`src/rtl/fetch_queue_pkg.sv`:
```
// -----------------------------------------------------------------------------
// fetch_queue_pkg
//   Shared widths for the IF->ID fetch queue. These mirror the processor-wide
//   address, instruction and queue-depth defines so the queue can be elaborated
//   stand-alone.
// -----------------------------------------------------------------------------
package fetch_queue_pkg;

    localparam int unsigned ADDRESS_LEN       = 32;
    localparam int unsigned INSTRUCTION_LEN   = 32;
    localparam int unsigned FETCH_QUEUE_DEPTH = 4;

endpackage : fetch_queue_pkg

```
`src/rtl/fetch_queue_ram.sv`:
```
// -----------------------------------------------------------------------------
// fetch_queue_ram
//   DEPTH x DATA_W register file backing the fetch queue. One synchronous write
//   port and one asynchronous read port. The data array has no reset.
// Ports
//   i_clk    clock; the write happens on posedge
//   i_we     write enable
//   i_waddr  write address
//   i_wdata  write data
//   i_raddr  read address
//   o_rdata  read data (combinational from i_raddr)
// -----------------------------------------------------------------------------
module fetch_queue_ram #(
    parameter int unsigned DEPTH  = 4,
    parameter int unsigned DATA_W = 64,
    localparam int unsigned AW    = $clog2(DEPTH)
) (
    input  logic              i_clk,
    input  logic              i_we,
    input  logic [AW-1:0]     i_waddr,
    input  logic [DATA_W-1:0] i_wdata,
    input  logic [AW-1:0]     i_raddr,
    output logic [DATA_W-1:0] o_rdata
);

    logic [DATA_W-1:0] r_mem [DEPTH];

    always_ff @(posedge i_clk) begin
        if (i_we) begin
            r_mem[i_waddr] <= i_wdata;
        end
    end

    assign o_rdata = r_mem[i_raddr];

endmodule : fetch_queue_ram

```
`src/rtl/fetch_queue.sv`:
```
// -----------------------------------------------------------------------------
// fetch_queue
//   Decoupling buffer between IF and ID. Captures {PC, instruction} pairs from
//   IF and presents them to ID in FIFO order with a valid/ready handshake.
//   Freezes IF when full and discards everything on a taken branch (flush).
// Ports
//   i_clk             clock
//   i_rst_n           asynchronous active-low reset
//   i_fetch_valid     IF presents a valid fetch this cycle
//   i_if_pc           PC of the fetch
//   i_if_instruction  instruction word of the fetch
//   i_flush           taken branch from EXE; empties the queue
//   o_freeze          back-pressure to IF (hold PC)
//   o_id_valid        head entry valid for ID
//   i_id_ready        ID accepts the head entry
//   o_id_pc           head entry PC (0 when empty)
//   o_id_instruction  head entry instruction (0 when empty)
//   o_count           current occupancy
// -----------------------------------------------------------------------------
module fetch_queue
    import fetch_queue_pkg::*;
#(
    parameter int unsigned DEPTH   = FETCH_QUEUE_DEPTH,
    parameter int unsigned ADDR_W  = ADDRESS_LEN,
    parameter int unsigned INSTR_W = INSTRUCTION_LEN,
    localparam int unsigned AW     = $clog2(DEPTH),
    localparam int unsigned CNT_W  = $clog2(DEPTH + 1)
) (
    input  logic               i_clk,
    input  logic               i_rst_n,
    input  logic               i_fetch_valid,
    input  logic [ADDR_W-1:0]  i_if_pc,
    input  logic [INSTR_W-1:0] i_if_instruction,
    input  logic               i_flush,
    output logic               o_freeze,
    output logic               o_id_valid,
    input  logic               i_id_ready,
    output logic [ADDR_W-1:0]  o_id_pc,
    output logic [INSTR_W-1:0] o_id_instruction,
    output logic [CNT_W-1:0]   o_count
);

    localparam int unsigned DATA_W = ADDR_W + INSTR_W;

    logic [AW-1:0]     r_wr_ptr;
    logic [AW-1:0]     r_rd_ptr;
    logic [CNT_W-1:0]  r_count;

    logic              w_full;
    logic              w_empty;
    logic              w_push;
    logic              w_pop;
    logic [DATA_W-1:0] w_rdata;

    assign w_full  = (r_count == CNT_W'(DEPTH));
    assign w_empty = (r_count == '0);

    // A fetch arriving while full is dropped even if ID pops in the same cycle;
    // IF is frozen and will present it again.
    assign w_push = i_fetch_valid & ~w_full & ~i_flush;
    assign w_pop  = o_id_valid & i_id_ready & ~i_flush;

    fetch_queue_ram #(
        .DEPTH  (DEPTH),
        .DATA_W (DATA_W)
    ) u_ram (
        .i_clk   (i_clk),
        .i_we    (w_push),
        .i_waddr (r_wr_ptr),
        .i_wdata ({i_if_pc, i_if_instruction}),
        .i_raddr (r_rd_ptr),
        .o_rdata (w_rdata)
    );

    always_ff @(posedge i_clk or negedge i_rst_n) begin
        if (!i_rst_n) begin
            r_wr_ptr <= '0;
            r_rd_ptr <= '0;
            r_count  <= '0;
        end else if (i_flush) begin
            r_wr_ptr <= '0;
            r_rd_ptr <= '0;
            r_count  <= '0;
        end else begin
            if (w_push) begin
                r_wr_ptr <= r_wr_ptr + AW'(1);
            end
            if (w_pop) begin
                r_rd_ptr <= r_rd_ptr + AW'(1);
            end
            if (w_push && !w_pop) begin
                r_count <= r_count + CNT_W'(1);
            end else if (w_pop && !w_push) begin
                r_count <= r_count - CNT_W'(1);
            end
        end
    end

    // IF must be free to load the branch target during a flush, even when full.
    assign o_freeze   = w_full & ~i_flush;
    assign o_id_valid = ~w_empty;
    assign o_count    = r_count;

    always_comb begin
        o_id_pc          = '0;
        o_id_instruction = '0;
        if (!w_empty) begin
            o_id_pc          = w_rdata[DATA_W-1 -: ADDR_W];
            o_id_instruction = w_rdata[INSTR_W-1:0];
        end
    end

endmodule : fetch_queue

```
`config.mk`:
```
export PLATFORM = ihp-sg13g2
export DESIGN_NAME = fetch_queue
export DESIGN_NICKNAME = d
export VERILOG_FILES = /design/src/rtl/fetch_queue_pkg.sv /design/src/rtl/fetch_queue_ram.sv /design/src/rtl/fetch_queue.sv
export SDC_FILE = /design/constraint.sdc
export NUM_CORES = 1
export LEC_CHECK = 0
export BUFFER_PORTS_ARGS = -buffer_cell sg13g2_buf_2
export CAP_MARGIN = 20
export CELL_PAD_IN_SITES_DETAIL_PLACEMENT = 1
export CELL_PAD_IN_SITES_GLOBAL_PLACEMENT = 2
export CORE_MARGIN = 25
export CORE_UTILIZATION = 49
export CTS_BUF_LIST = sg13g2_buf_8
export CTS_CLUSTER_SIZE = 8
export DETAILED_ROUTE_END_ITERATION = 8
export HOLD_SLACK_MARGIN = 0.02
export PLACE_DENSITY_LB_ADDON = 0.1
export SLEW_MARGIN = 30
export SYNTH_ARGS = -nofsm -noshare
export SYNTH_HDL_FRONTEND = slang
export SYNTH_SLANG_ARGS = --single-unit
```
`constraint.sdc`:
```
create_clock -name i_clk -period 1.68 [get_ports i_clk]
set_clock_uncertainty 0.05 [all_clocks]
set_input_delay 0.168 -clock i_clk [delete_from_list [all_inputs] [get_ports i_clk]]
set_output_delay 0.168 -clock i_clk [all_outputs]
set_load 0.03 [all_outputs]
```
==> out/qor.log, run 1 <==
[outcome] result of the run finished clean
[drt] number of remaining DRC errors 0
[job] Max-cap violations 0
[logic_synthesis] simple-gate share of the synthesized area 3.93%
[floorplan] top-level port count 138
[clocking] setup repair bufs after CTS 0
[hold_path] number of cells traversed by the worst hold path 2
[sta] shortest period the worst path allows 1.57 ns
[global_route] residual overflow from global routing 0
[global_route] GRT Overall Usage 7.31%
[layout] final core utilization 60.0%
[clocking] number of buffers created by CTS 42
[placement] Placed Cells incl. Taps 1171
[pwr] internal power contribution 14.4 mW
[pwr] VDD IR max 6.36 mV
[layout] most used cells in the layout excluding fill and tap cells 262 x sg13g2_dfrbpq_1, 257 x sg13g2_mux2_1, 256 x sg13g2_tiehi
[layout] area delta synth->final 19.5%
[sta] final hold vios 0
[drt] DR iter-0 viols 201
[pwr] power spent charging and discharging nets 3.06 mW
[pwr] Gate power share 14.1%
[sta] upper clock frequency limit 637 MHz
[setup_path] CP startpoint kind register
[placement] worst slack after detailed placement 0.242 ns
[sta] worst hold slack 0.0489 ns
[placement] area post-placement 24900 µm²
[clocking] clock-pin slew on the worst setup and hold paths 0.03 ns
[drt] post-detailed-route count of antenna-violating nets 0
[setup_path] critical path fanouts, max 7
[pwr] fraction of power spent switching nets 17.5%
[setup_path] Required @ worst endpoint 1.46 ns
[placement] placer congestion estimate 0.517
[layout] fraction of final layout cells sized beyond drive strength 1 17.7%
[global_route] Metal4 track demand over resource 0%
[logic_synthesis] dominant combinational cell family by area after synthesis multiplexers
[placement] DPL Wire Length 29.4 mm
[logic_synthesis] Cell Area, Synth 22100 µm²
[logic_synthesis] flip-flop and latch count after synthesis 263
[setup_path] type of the setup path with the least slack register to output port
[clocking] buffer type at the clock tree root sg13g2_buf_8
[pwr] power per cell area 662 nW/µm²
[floorplan] die footprint 68800 µm²
[layout] leading cell type in the layout, fill and taps excluded sg13g2_dfrbpq_1
[global_route] Metal2 Track Usage GR 18.0%
[global_route] vias in the first global route 7869
[placement] # port buffers 137
[pwr] clock group share of total power 21.3%
[sta] max-fanout violation count 0
[setup_path] kind of end point of the critical path output port
[drt] number of detailed-route iterations in the first pass 4
[logic_synthesis] post-synthesis mux area share 32.1%
[pwr] sequential share of power 64.7%
[logic_synthesis] count of synthesis-stage warnings from yosys 1
[sta] headroom to the max-slew limit 88.0%
[sta] final critical-path share of the clock period 93.5%
[global_route] maximum number of pins on one net before global-route repair 9
[floorplan] number of placement rows 55
[pwr] static leakage power 1190 nW
[layout] Finished Layout Cells 1244
[clocking] number of buffers between clock root and the deepest sink 3
[sta] final setup violation count 0
[floorplan] die boundary width 262 µm
[logic_synthesis] share of the synthesized area in compound gates (AO/OA/AOI/OAI) 0.402%
[drt] vias after detailed routing 6857
[logic_synthesis] xor and xnor area share after synthesis 0.197%
[global_route] layer carrying the most global-route usage Metal2
[sta] slew of the pin with the lowest slew margin 0.300 ns
[logic_synthesis] synthesized instance count 751
[clocking] CTS HTree Levels 3
[floorplan] Tapcell Cnt 0
[layout] layout net count 1307
[setup_path] R2R cell count 6
[layout] total non-filler cell area in the finished layout 26400 µm²
[global_route] antenna violations before repair 0
[hold_path] Hold/Removal Path Class primary input to register
[drt] Routed WL 38.2 mm
[logic_synthesis] number of distinct library cell variants in the gate-level netlist after synthesis 29
[global_route] GR Metal3 Demand/Resource 11.9%
[logic_synthesis] Avg Synthesized Cell Area 29.4 µm²
[setup_path] data arrival at the endpoint of the critical path 1.35 ns
[clocking] CTS tree built
[drt] detail-routed via count per cell 5.51
[floorplan] y dimension of the die 262 µm
[logic_synthesis] share of the yosys chip area belonging to registers 58.3%
[sta] max-slew violation total from the final report 0
[global_route] first-pass GRT wire length 58.4 mm
[clocking] number of clock sinks 263
[sta] worst setup slack after layout 0.109 ns
[drt] mean routed wirelength per cell 30.7 µm
[floorplan] starting utilization of the core area 50.2%
[layout] Antenna diodes 0
[clocking] clock latency reported for the late side of the worst-skew pair 0.28 ns
[floorplan] Core Area 44000 µm²
[logic_synthesis] Primary FF master, synth sg13g2_dfrbpq_1
==> routing by layer <==
layer,vias to the layer above,routed length [µm]
Metal3,19,16900
Metal2,3079,21200
Metal5,-,0
Metal4,0,89
Metal1,3759,-
==> sequential cells by signal (all words and copies together) (netlist names) <==
| signal | flops |
|---|---|
| o_count | 3 |
| r_wr_ptr | 2 |
| r_rd_ptr | 2 |
| u_ram.r_mem | 256 |
==> final cells by class <==
class	instances	area, µm²
repair buffers	244	2380
clock inverters	1	5.44
clock buffers	49	1160
tie cells	256	1860
multi-input cells	427	8100
fillers	2434	17600
inverters	4	21.8
flip-flops and latches	263	12900
==> path summary, 6_finish.rpt <==
path                                       to               start  slack (ns)
max                               o_id_pc[31]         r_rd_ptr[0]        0.11
min reg2reg                u_ram.r_mem[2][54]  u_ram.r_mem[2][54]        0.27
max in group asynchronous         r_wr_ptr[1]             i_rst_n        1.48
min in group asynchronous         r_rd_ptr[1]             i_rst_n        0.08
max reg2reg                u_ram.r_mem[3][38]          o_count[0]        0.32
min                        u_ram.r_mem[3][52]         i_if_pc[20]        0.05
==> critical path: stages (launching register included) <==
cell	delay, ns
sg13g2_dfrbpq_1	0.20
sg13g2_buf_8	0.10
sg13g2_buf_1	0.25
sg13g2_mux4_1	0.33
sg13g2_and2_1	0.09
sg13g2_buf_2	0.11
==> cells in the mapped netlist (3+ instances only) <==
cell / count / area (µm²)
sg13g2_and3_1: 4 / 50.8
sg13g2_a21oi_1: 3 / 27.2
sg13g2_mux4_1: 64 / 2440
sg13g2_nand2_1: 6 / 43.5
sg13g2_buf_2: 6 / 54.4
sg13g2_nor2b_1: 3 / 27.2
sg13g2_buf_8: 4 / 94.3
sg13g2_dfrbpq_1: 263 / 12900
sg13g2_and2_1: 65 / 590
sg13g2_nor2_1: 6 / 43.5
sg13g2_inv_1: 4 / 21.8
sg13g2_nor3_1: 3 / 27.2
sg13g2_mux2_1: 257 / 4660
sg13g2_buf_4: 19 / 276
sg13g2_buf_16: 12 / 544
sg13g2_buf_1: 15 / 109
==> cell families (layout without fill, tap and decap cells) <==
| kind of cell | count (synthesis) | after routing |
|---|---|---|
| AO/OA/AOI/OAI | 8 | 8 |
| XOR/XNOR | 3 | 3 |
| buffers and inverters | 60 | 298 |
| flip-flops | 263 | 263 |
| multiplexers | 321 | 321 |
| other | 1 | 256 |
| AND/OR/NAND/NOR | 95 | 95 |
==> power groups by stage <==
stage | sequential, mW | combinational [mW] | clock, mW
global placement | 11.4 | 2.39 | 0
detailed placement | 11.4 | 2.43 | 0
global route | 11.4 | 2.69 | 4.03
CTS | 11.3 | 2.46 | 3.80
finish | 11.3 | 2.46 | 3.72
floorplan | 11.2 | 1.93 | 0
==> through the flow <==
step | TNS, ns | power (mW)
after floorplan | 0 | 13.1
after global placement | 0 | 13.8
after detailed placement | 0 | 13.8
after CTS | 0 | 17.6
after global routing | -0.00816 | 18.2
final | 0 | 17.5
==> repair_timing <==
| action | in CTS | in global routing |
|---|---|---|
| setup endpoints to repair | 0 | 34 |
| hold endpoints to repair | 0 | 38 |
| resized for setup | 0 | 5 |
| hold buffers | 0 | 23 |
No activity file was read; power rests on OpenSTA's default activity.
==> run 2, diff against run 1 <==
Settings changed: ABC_AREA from default to 1, BUFFER_PORTS_ARGS -buffer_cell sg13g2_buf_2 to -buffer_cell sg13g2_buf_4, CORE_UTILIZATION 49 to 42, CTS_BUF_LIST sg13g2_buf_8 to default.
==> run 2 against run 1 <==
Against the previous run: worst setup slack is essentially flat; sequential power grew 12%; fmax is essentially flat; hold slack gained 0.0066 ns; largest power group unchanged; power grew 37%; clock-buffer cell count is the same; via count grew 52%.
==> out/qor.log, run 2 <==
[setup_path] CP startpoint kind register
[sta] headroom to the max-slew limit 91.1% [+3.0 points]
[sta] slew of the pin with the lowest slew margin 0.224 ns [-0.0759 ns]
[drt] post-detailed-route count of antenna-violating nets 0 [unchanged]
[layout] layout net count 2027 [+55%]
[logic_synthesis] most area-hungry cell type in the Yosys netlist sg13g2_dfrbpq_1
[drt] Routed WL 48.4 mm [+27%]
[clocking] clock latency reported for the late side of the worst-skew pair 0.30 ns [+0.02 ns]
[floorplan] y dimension of the die 287 µm [+9.3%]
[global_route] maximum number of pins on one net before global-route repair 9 [unchanged]
[setup_path] data arrival at the endpoint of the critical path 1.35 ns [about the same]
[clocking] number of clock sinks 263 [unchanged]
[drt] number of remaining DRC errors 0 [unchanged]
[drt] detail-routed via count per cell 5.29 [-4.0%]
[sta] TNS Setup 0 ns [unchanged]
[clocking] buffer type at the clock tree root sg13g2_buf_8
[pwr] fraction of power spent switching nets 24.3% [+6.8 points]
[logic_synthesis] number of distinct library cell variants in the gate-level netlist after synthesis 21 [-28%]
[placement] # port buffers 137 [unchanged]
[logic_synthesis] top cell types by occurrence after synthesis 324 x sg13g2_o21ai_1, 268 x sg13g2_nand2_1, 263 x sg13g2_dfrbpq_1
[clocking] CTS tree built
[outcome] result of the run finished clean
[pwr] Gate power share 23.2% [+9.1 points]
[clocking] number of buffers between clock root and the deepest sink 3 [unchanged]
[placement] Placed Cells incl. Taps 1912 [+63%]
[pwr] internal power contribution 18.1 mW [+26%]
[logic_synthesis] share of the yosys chip area belonging to registers 54.8% [-3.5 points]
[clocking] clock-pin slew on the worst setup and hold paths 0.03 ns [about the same]
[layout] fraction of final layout cells sized beyond drive strength 1 13.3% [-4.3 points]
[floorplan] starting utilization of the core area 42.5% [-7.7 points]
[floorplan] number of placement rows 62 [+13%]
[sta] final critical-path share of the clock period 93.5% [about the same]
[pwr] clock group share of total power 24.1% [+2.8 points]
[clocking] number of buffers created by CTS 42 [unchanged]
[sta] final setup violation count 0 [unchanged]
[floorplan] Core Area 55300 µm² [+26%]
[setup_path] type of the setup path with the least slack register to output port
[drt] DR iter-0 viols 366 [+82%]
[floorplan] die boundary width 287 µm [+9.3%]
[placement] worst slack after detailed placement 0.162 ns [-0.0802 ns]
[sta] max-fanout violation count 0 [unchanged]
[global_route] antenna violations before repair 0 [unchanged]
[sta] worst hold slack 0.0555 ns [+0.00660 ns]
[global_route] residual overflow from global routing 0 [unchanged]
[logic_synthesis] most numerous cell in the Yosys netlist sg13g2_o21ai_1
[sta] max-slew violation total from the final report 0 [unchanged]
[pwr] VDD IR max 10.0 mV [+58%]
[logic_synthesis] Cell Area, Synth 23500 µm² [+6.4%]
[layout] Finished Layout Cells 1964 [+58%]
[sta] upper clock frequency limit 637 MHz [about the same]
[pwr] static leakage power 1630 nW [+37%]
[logic_synthesis] Primary FF master, synth sg13g2_dfrbpq_1
[layout] leading cell type in the layout, fill and taps excluded sg13g2_o21ai_1
[floorplan] top-level port count 138 [unchanged]
[layout] Reg with most FFs u_ram.r_mem
[global_route] vias in the first global route 11600 [+47%]
[pwr] power spent charging and discharging nets 5.82 mW [+90%]
[layout] area delta synth->final 24.3%
[logic_synthesis] synthesized instance count 1449 [+93%]
[logic_synthesis] Yosys top cell area share 54.8% [-3.5 points]
[drt] vias after detailed routing 10400 [+52%]
[placement] placer congestion estimate 0.518 [+0.19%]
[pwr] sequential share of power 52.7% [-12 points]
[global_route] first-pass GRT wire length 76.3 mm [+31%]
[pwr] total power 23.9 mW [+37%]
[setup_path] kind of end point of the critical path output port
[setup_path] Required @ worst endpoint 1.46 ns [about the same]
[sta] final hold vios 0 [unchanged]
[layout] Antenna diodes 0 [unchanged]
[layout] flip-flop count of the largest register, all copies and words added 256 [unchanged]
[setup_path] critical path fanouts, max 8 [+1]
[logic_synthesis] synth top area cells sg13g2_dfrbpq_1 55%, sg13g2_o21ai_1 12%, sg13g2_nand2_1 8.3%
[placement] DPL Wire Length 37.6 mm [+28%]
[drt] mean routed wirelength per cell 24.7 µm [-20%]
[clocking] CTS HTree Levels 3 [unchanged]
[job] Max-cap violations 0 [unchanged]
[floorplan] Tapcell Cnt 0 [unchanged]
[hold_path] Hold/Removal Path Class primary input to register
[layout] most used cells in the layout excluding fill and tap cells 324 x sg13g2_o21ai_1, 267 x sg13g2_nand2_1, 263 x sg13g2_dfrbpq_1
[floorplan] die footprint 82200 µm² [+19%]
[logic_synthesis] count of synthesis-stage warnings from yosys 1 [unchanged]
[sta] shortest period the worst path allows 1.57 ns [-0.0000800 ns]
[sta] worst setup slack after layout 0.109 ns [+0.0000800 ns]
[pwr] power per cell area 818 nW/µm² [+24%]
[drt] number of detailed-route iterations in the first pass 4 [unchanged]
[logic_synthesis] Avg Synthesized Cell Area 16.2 µm² [-45%]
[global_route] GRT Overall Usage 7.78% [+0.46 points]
[logic_synthesis] flip-flop and latch count after synthesis 263 [unchanged]
[clocking] setup repair bufs after CTS 0 [unchanged]
==> run 2: cell count changes after synthesis, sizes merged, moves of 2 or more <==
cell    change
o21ai     +322
and2       -65
and3        -4
a221oi      -2
nand2b    +129
buf        +52
nand3      +67
a21oi     +127
mux4       -64
inv       +134
nand2     +265
nor2b       -2
xor2        -2
mux2      -256
==> run 2: power groups by stage <==
stage	clock, mW	sequential (mW)	combinational (mW)
finish	5.77	12.6	5.54
floorplan	0	12.4	3.62
global placement	0	12.6	5.37
detailed placement	0	12.7	5.50
CTS	5.86	12.6	5.55
global route	6.08	12.8	6.21
==> run 2: cell type report <==
class / instances / area, µm²
clock buffers: 49 / 2030
clock inverters: 1 / 5.44
fillers: 3765 / 26100
inverters: 138 / 753
multi-input cells: 939 / 8100
flip-flops and latches: 263 / 12900
tie cells: 256 / 1860
repair buffers: 318 / 3610
==> run 2: cell families after synthesis <==
kind of cell	after synthesis	synth area share, %
other	1	0.0309
AND/OR/NAND/NOR	483	16.6
buffers and inverters	246	10.9
AO/OA/AOI/OAI	455	17.6
flip-flops	263	54.8
multiplexers	1	0.0772
==> run 2: what timing repair did <==
action,4_1_cts,5_1_grt
endpoints found under the setup margin,20,52
gates resized for setup,10,41
hold buffers,1,1
pin swaps,0,1
hold endpoints to repair,1,7
gates cloned,0,0
==> run 2: through the flow <==
stage	utilization (%)	area, µm²
2_1_floorplan	-	25400
3_3_place_gp	48.8	27000
3_5_place_dp	48.8	27000
4_1_cts	52.5	29100
5_1_grt	52.8	29200
6_report	52.8	29200
==> run 2: metal layers <==
layer   wire [µm]  track usage, %  share of wire, %
Metal5          0               0                 0
Metal4        278               0              0.57
Metal2      26200            18.6                54
Metal3      21900            13.0                45
==> run 2: path summary, 6_finish.rpt <==
| check | start | end | slack [ns] | cells after the start |
|---|---|---|---|---|
| setup / recovery | r_rd_ptr[0] | o_id_instruction[15] | 0.11 | 8 |
| hold / removal | i_if_pc[6] | u_ram.r_mem[0][38] | 0.06 | 3 |
| setup reg to reg | o_count[1] | u_ram.r_mem[0][46] | 0.16 | 8 |
| hold reg to reg | r_rd_ptr[1] | r_rd_ptr[1] | 0.23 | 1 |
| max in group asynchronous | i_rst_n | r_rd_ptr[1] | 1.14 | 2 |
| min in group asynchronous | i_rst_n | r_rd_ptr[0] | 0.41 | 2 |
==> run 2: critical path, stage by stage, from the launching register on <==
cell             delay, ns
sg13g2_dfrbpq_1       0.19
sg13g2_inv_1          0.08
sg13g2_buf_8          0.10
sg13g2_buf_2          0.12
sg13g2_buf_1          0.12
sg13g2_nand2b_1       0.05
sg13g2_nand3_1        0.15
sg13g2_a21oi_2        0.11
sg13g2_buf_4          0.12
==> run 3, diff against run 2 <==
Settings changed: CORE_ASPECT_RATIO from default to 0.6.
==> run 3 against run 2 <==
Against the previous run: combinational power is 2% higher; design area is 1.5% higher; clock-buffer cell count stayed put; wire length is 6.9% higher; register-to-register slack worse by 0.02 ns; sequential cell count stayed put; hold slack better by 0.013 ns; clock power is 8.1% higher; core utilization is 0.84 points higher; via count is 2.5% higher; die area is 0.94% higher; largest power group unchanged.
==> out/qor.log, run 3 (synthesized netlist as in run 2, its figures left out) <==
[floorplan] Tapcell Cnt 0 [unchanged]
[pwr] Gate power share 23.0% [-0.2 points]
[layout] area used by multi-input combinational logic 8090 µm² [about the same]
[floorplan] number of placement rows 48 [-23%]
[pwr] power per cell area 828 nW/µm² [+1.2%]
[floorplan] die boundary width 355 µm [+24%]
[setup_path] Required @ worst endpoint 1.46 ns [about the same]
[layout] layout net count 2050 [+1.1%]
[pwr] static leakage power 1610 nW [-1.5%]
[outcome] result of the run finished clean
[setup_path] r2r startpoint o_count[0]
[sta] upper clock frequency limit 644 MHz [+1.1%]
[floorplan] starting utilization of the core area 42.5% [about the same]
[sta] final critical-path share of the clock period 92.4% [-1.1 points]
[setup_path] kind of end point of the critical path output port
[layout] leading cell type in the layout, fill and taps excluded sg13g2_o21ai_1
[sta] headroom to the max-slew limit 89.3% [-1.8 points]
[global_route] residual overflow from global routing 0 [unchanged]
[drt] mean routed wirelength per cell 26.1 µm [+5.7%]
[drt] Routed WL 51.8 mm [+6.9%]
[pwr] sequential share of power 51.6% [-1.1 points]
[pwr] clock group share of total power 25.4% [+1.3 points]
[layout] total non-filler cell area in the finished layout 29700 µm² [+1.5%]
[placement] Placed Cells incl. Taps 1935 [+1.2%]
[floorplan] die footprint 82900 µm² [+0.94%]
[placement] placer congestion estimate 0.501 [-3.3%]
[clocking] CTS tree built
[clocking] clock-pin slew on the worst setup and hold paths 0.03 ns [about the same]
[layout] most used cells in the layout excluding fill and tap cells 324 x sg13g2_o21ai_1, 267 x sg13g2_nand2_1, 262 x sg13g2_dfrbpq_1
[pwr] power spent charging and discharging nets 6.03 mW [+3.7%]
[pwr] VDD IR max 24.9 mV [+150%]
[sta] RSZ-0062 raised after global routing true
[setup_path] Max stage delay on crit path 0.20 ns [about the same]
[setup_path] number of buffer and inverter instances along the worst setup path 4 [-1]
[sta] final setup violation count 0 [unchanged]
[setup_path] list of cells traversed by the critical path buf_4 > buf_1 > buf_2 > nand2b_1 > nand3_1 > a21oi_1 > buf_4
[floorplan] Core Area 55300 µm² [about the same]
[sta] shortest period the worst path allows 1.55 ns [-0.0178 ns]
[global_route] first-pass GRT wire length 80.4 mm [+5.4%]
[drt] number of remaining DRC errors 0 [unchanged]
[sta] max-slew violation total from the final report 0 [unchanged]
[sta] max-fanout violation count 0 [unchanged]
[clocking] number of clock sinks 263 [unchanged]
[drt] number of detailed-route iterations in the first pass 4 [unchanged]
[layout] flip-flop count of the largest register, all copies and words added 256 [unchanged]
[placement] area post-placement 27300 µm² [+1.2%]
[placement] # port buffers 137 [unchanged]
[setup_path] CP startpoint kind register
[layout] Reg with most FFs u_ram.r_mem
[floorplan] top-level port count 138 [unchanged]
[global_route] vias in the first global route 11800 [+1.9%]
[setup_path] data arrival at the endpoint of the critical path 1.33 ns [-0.02 ns]
[sta] slew of the pin with the lowest slew margin 0.269 ns [+0.0454 ns]
[drt] WL Metal4 368 µm [+32%]
[layout] Antenna diodes 0 [unchanged]
[drt] vias after detailed routing 10700 [+2.5%]
[drt] post-detailed-route count of antenna-violating nets 0 [unchanged]
[setup_path] type of the setup path with the least slack register to output port
[clocking] CTS HTree Levels 3 [unchanged]
[layout] area of all sequential standard cells 12900 µm² [about the same]
[drt] detail-routed via count per cell 5.36 [+1.3%]
[clocking] clock latency reported for the late side of the worst-skew pair 0.27 ns [-0.03 ns]
[clocking] number of buffers between clock root and the deepest sink 3 [unchanged]
[clocking] buffer type at the clock tree root sg13g2_buf_16
[global_route] antenna violations before repair 0 [unchanged]
[setup_path] Critical path origin r_rd_ptr[0]
[layout] Finished Layout Cells 1987 [+1.2%]
[layout] area delta synth->final 26.2%
[global_route] maximum number of pins on one net before global-route repair 9 [unchanged]
[floorplan] y dimension of the die 233 µm [-19%]
[drt] DR iter-0 viols 338 [-7.7%]
[job] Max-cap violations 0 [unchanged]
[global_route] GRT Overall Usage 8.09% [+0.31 points]
[drt] Metal3 wire length 24.1 mm [+9.7%]
[layout] count of filler cells inserted in the layout 3746 [-0.50%]
[setup_path] cell at the slowest stage of the critical path sg13g2_dfrbpq_1
[sta] TNS Setup 0 ns [unchanged]
[layout] fraction of final layout cells sized beyond drive strength 1 13.7% [+0.40 points]
[sta] final hold vios 0 [unchanged]
[setup_path] critical path fanouts, max 8 [unchanged]
[drt] Routed Metal2 length 27.3 mm [+4.2%]
[clocking] number of buffers created by CTS 42 [unchanged]
[pwr] fraction of power spent switching nets 24.5% [+0.23 points]
[setup_path] Top delay family on crit path buffers and inverters
[hold_path] Hold/Removal Path Class primary input to async pin
[placement] DPL Wire Length 40.4 mm [+7.3%]
[setup_path] crit-path most repeated cell sg13g2_buf_4
[pwr] internal power contribution 18.5 mW [+2.4%]
run 3: cell types whose count changed in the layout (fill, tap and decap cells not counted), sizes merged:
cell,previous run,this run
dlygate4sd3,2,1
buf,365,389
run 3: layout make-up:
| class | count | area share [%] |
|---|---|---|
| Inverter | 138 | 2.57 |
| Tie cell | 256 | 6.26 |
| Sequential cell | 263 | 43.4 |
| Clock inverter | 1 | 0.0183 |
| Clock buffer | 49 | 7.49 |
| Timing Repair Buffer | 341 | 13.0 |
| Multi-Input combinational cell | 939 | 27.3 |
run 3: what timing repair did:
item / 4_1_cts / 5_1_grt
hold buffers: 1 / 0
setup endpoints to repair: 34 / 57
gates cloned: 0 / 0
gates resized for setup: 3 / 35
hold endpoints to repair: 1 / 0
pin swaps: 0 / 2
setup buffers: 0 / 1
run 3: worst reg2reg max path, stage delays in order (launching register included):
cell and delay [ns]:
sg13g2_dfrbpq_1 0.23, sg13g2_nor2_2 0.09, sg13g2_nand2_2 0.05, sg13g2_nand2_1 0.13, sg13g2_inv_1 0.08, sg13g2_nand4_1 0.25, sg13g2_buf_8 0.17, sg13g2_buf_2 0.15
sg13g2_buf_8 0.11, sg13g2_o21ai_1 0.10
run 3: worst paths after layout:
check	depth (start not counted)	slack [ns]	end
hold / removal	1	0.07	o_count[0]
hold reg to reg	2	0.23	u_ram.r_mem[0][40]
max in group asynchronous	1	1.49	o_count[2]
min in group i_clk	3	0.09	u_ram.r_mem[3][44]
setup / recovery	7	0.13	o_id_pc[4]
setup reg to reg	9	0.14	u_ram.r_mem[3][41]
run 3: layer usage:
layer	global-route usage, %	up-vias	part of all wire (%)
Metal5	0	-	0.035
Metal4	0	2	0.71
Metal2	18.8	4820	53
Metal3	14.0	73	46
Metal1	-	5755	-
run 3: power by group through the flow:
| stage | clock network (mW) | logic, mW | registers [mW] |
|---|---|---|---|
| 2_1_floorplan | 0 | 3.62 | 12.4 |
| 3_3_place_gp | 0 | 5.46 | 12.7 |
| 3_5_place_dp | 0 | 5.61 | 12.7 |
| 4_1_cts | 6.33 | 5.67 | 12.7 |
| 5_1_grt | 6.55 | 6.33 | 12.9 |
| 6_report | 6.24 | 5.66 | 12.7 |
run 3: metrics by stage:
stage	hold WS (ns)	power (mW)	worst slack, ns	util [%]
after floorplan	0.177	16.1	0.389	-
after global placement	0.224	18.1	0.215	49.4
after detailed placement	0.229	18.4	0.139	49.4
after CTS	0.0302	24.7	0.00765	53.4
after global routing	0.0261	25.8	-0.0204	53.6
final	0.0689	24.6	0.127	53.6
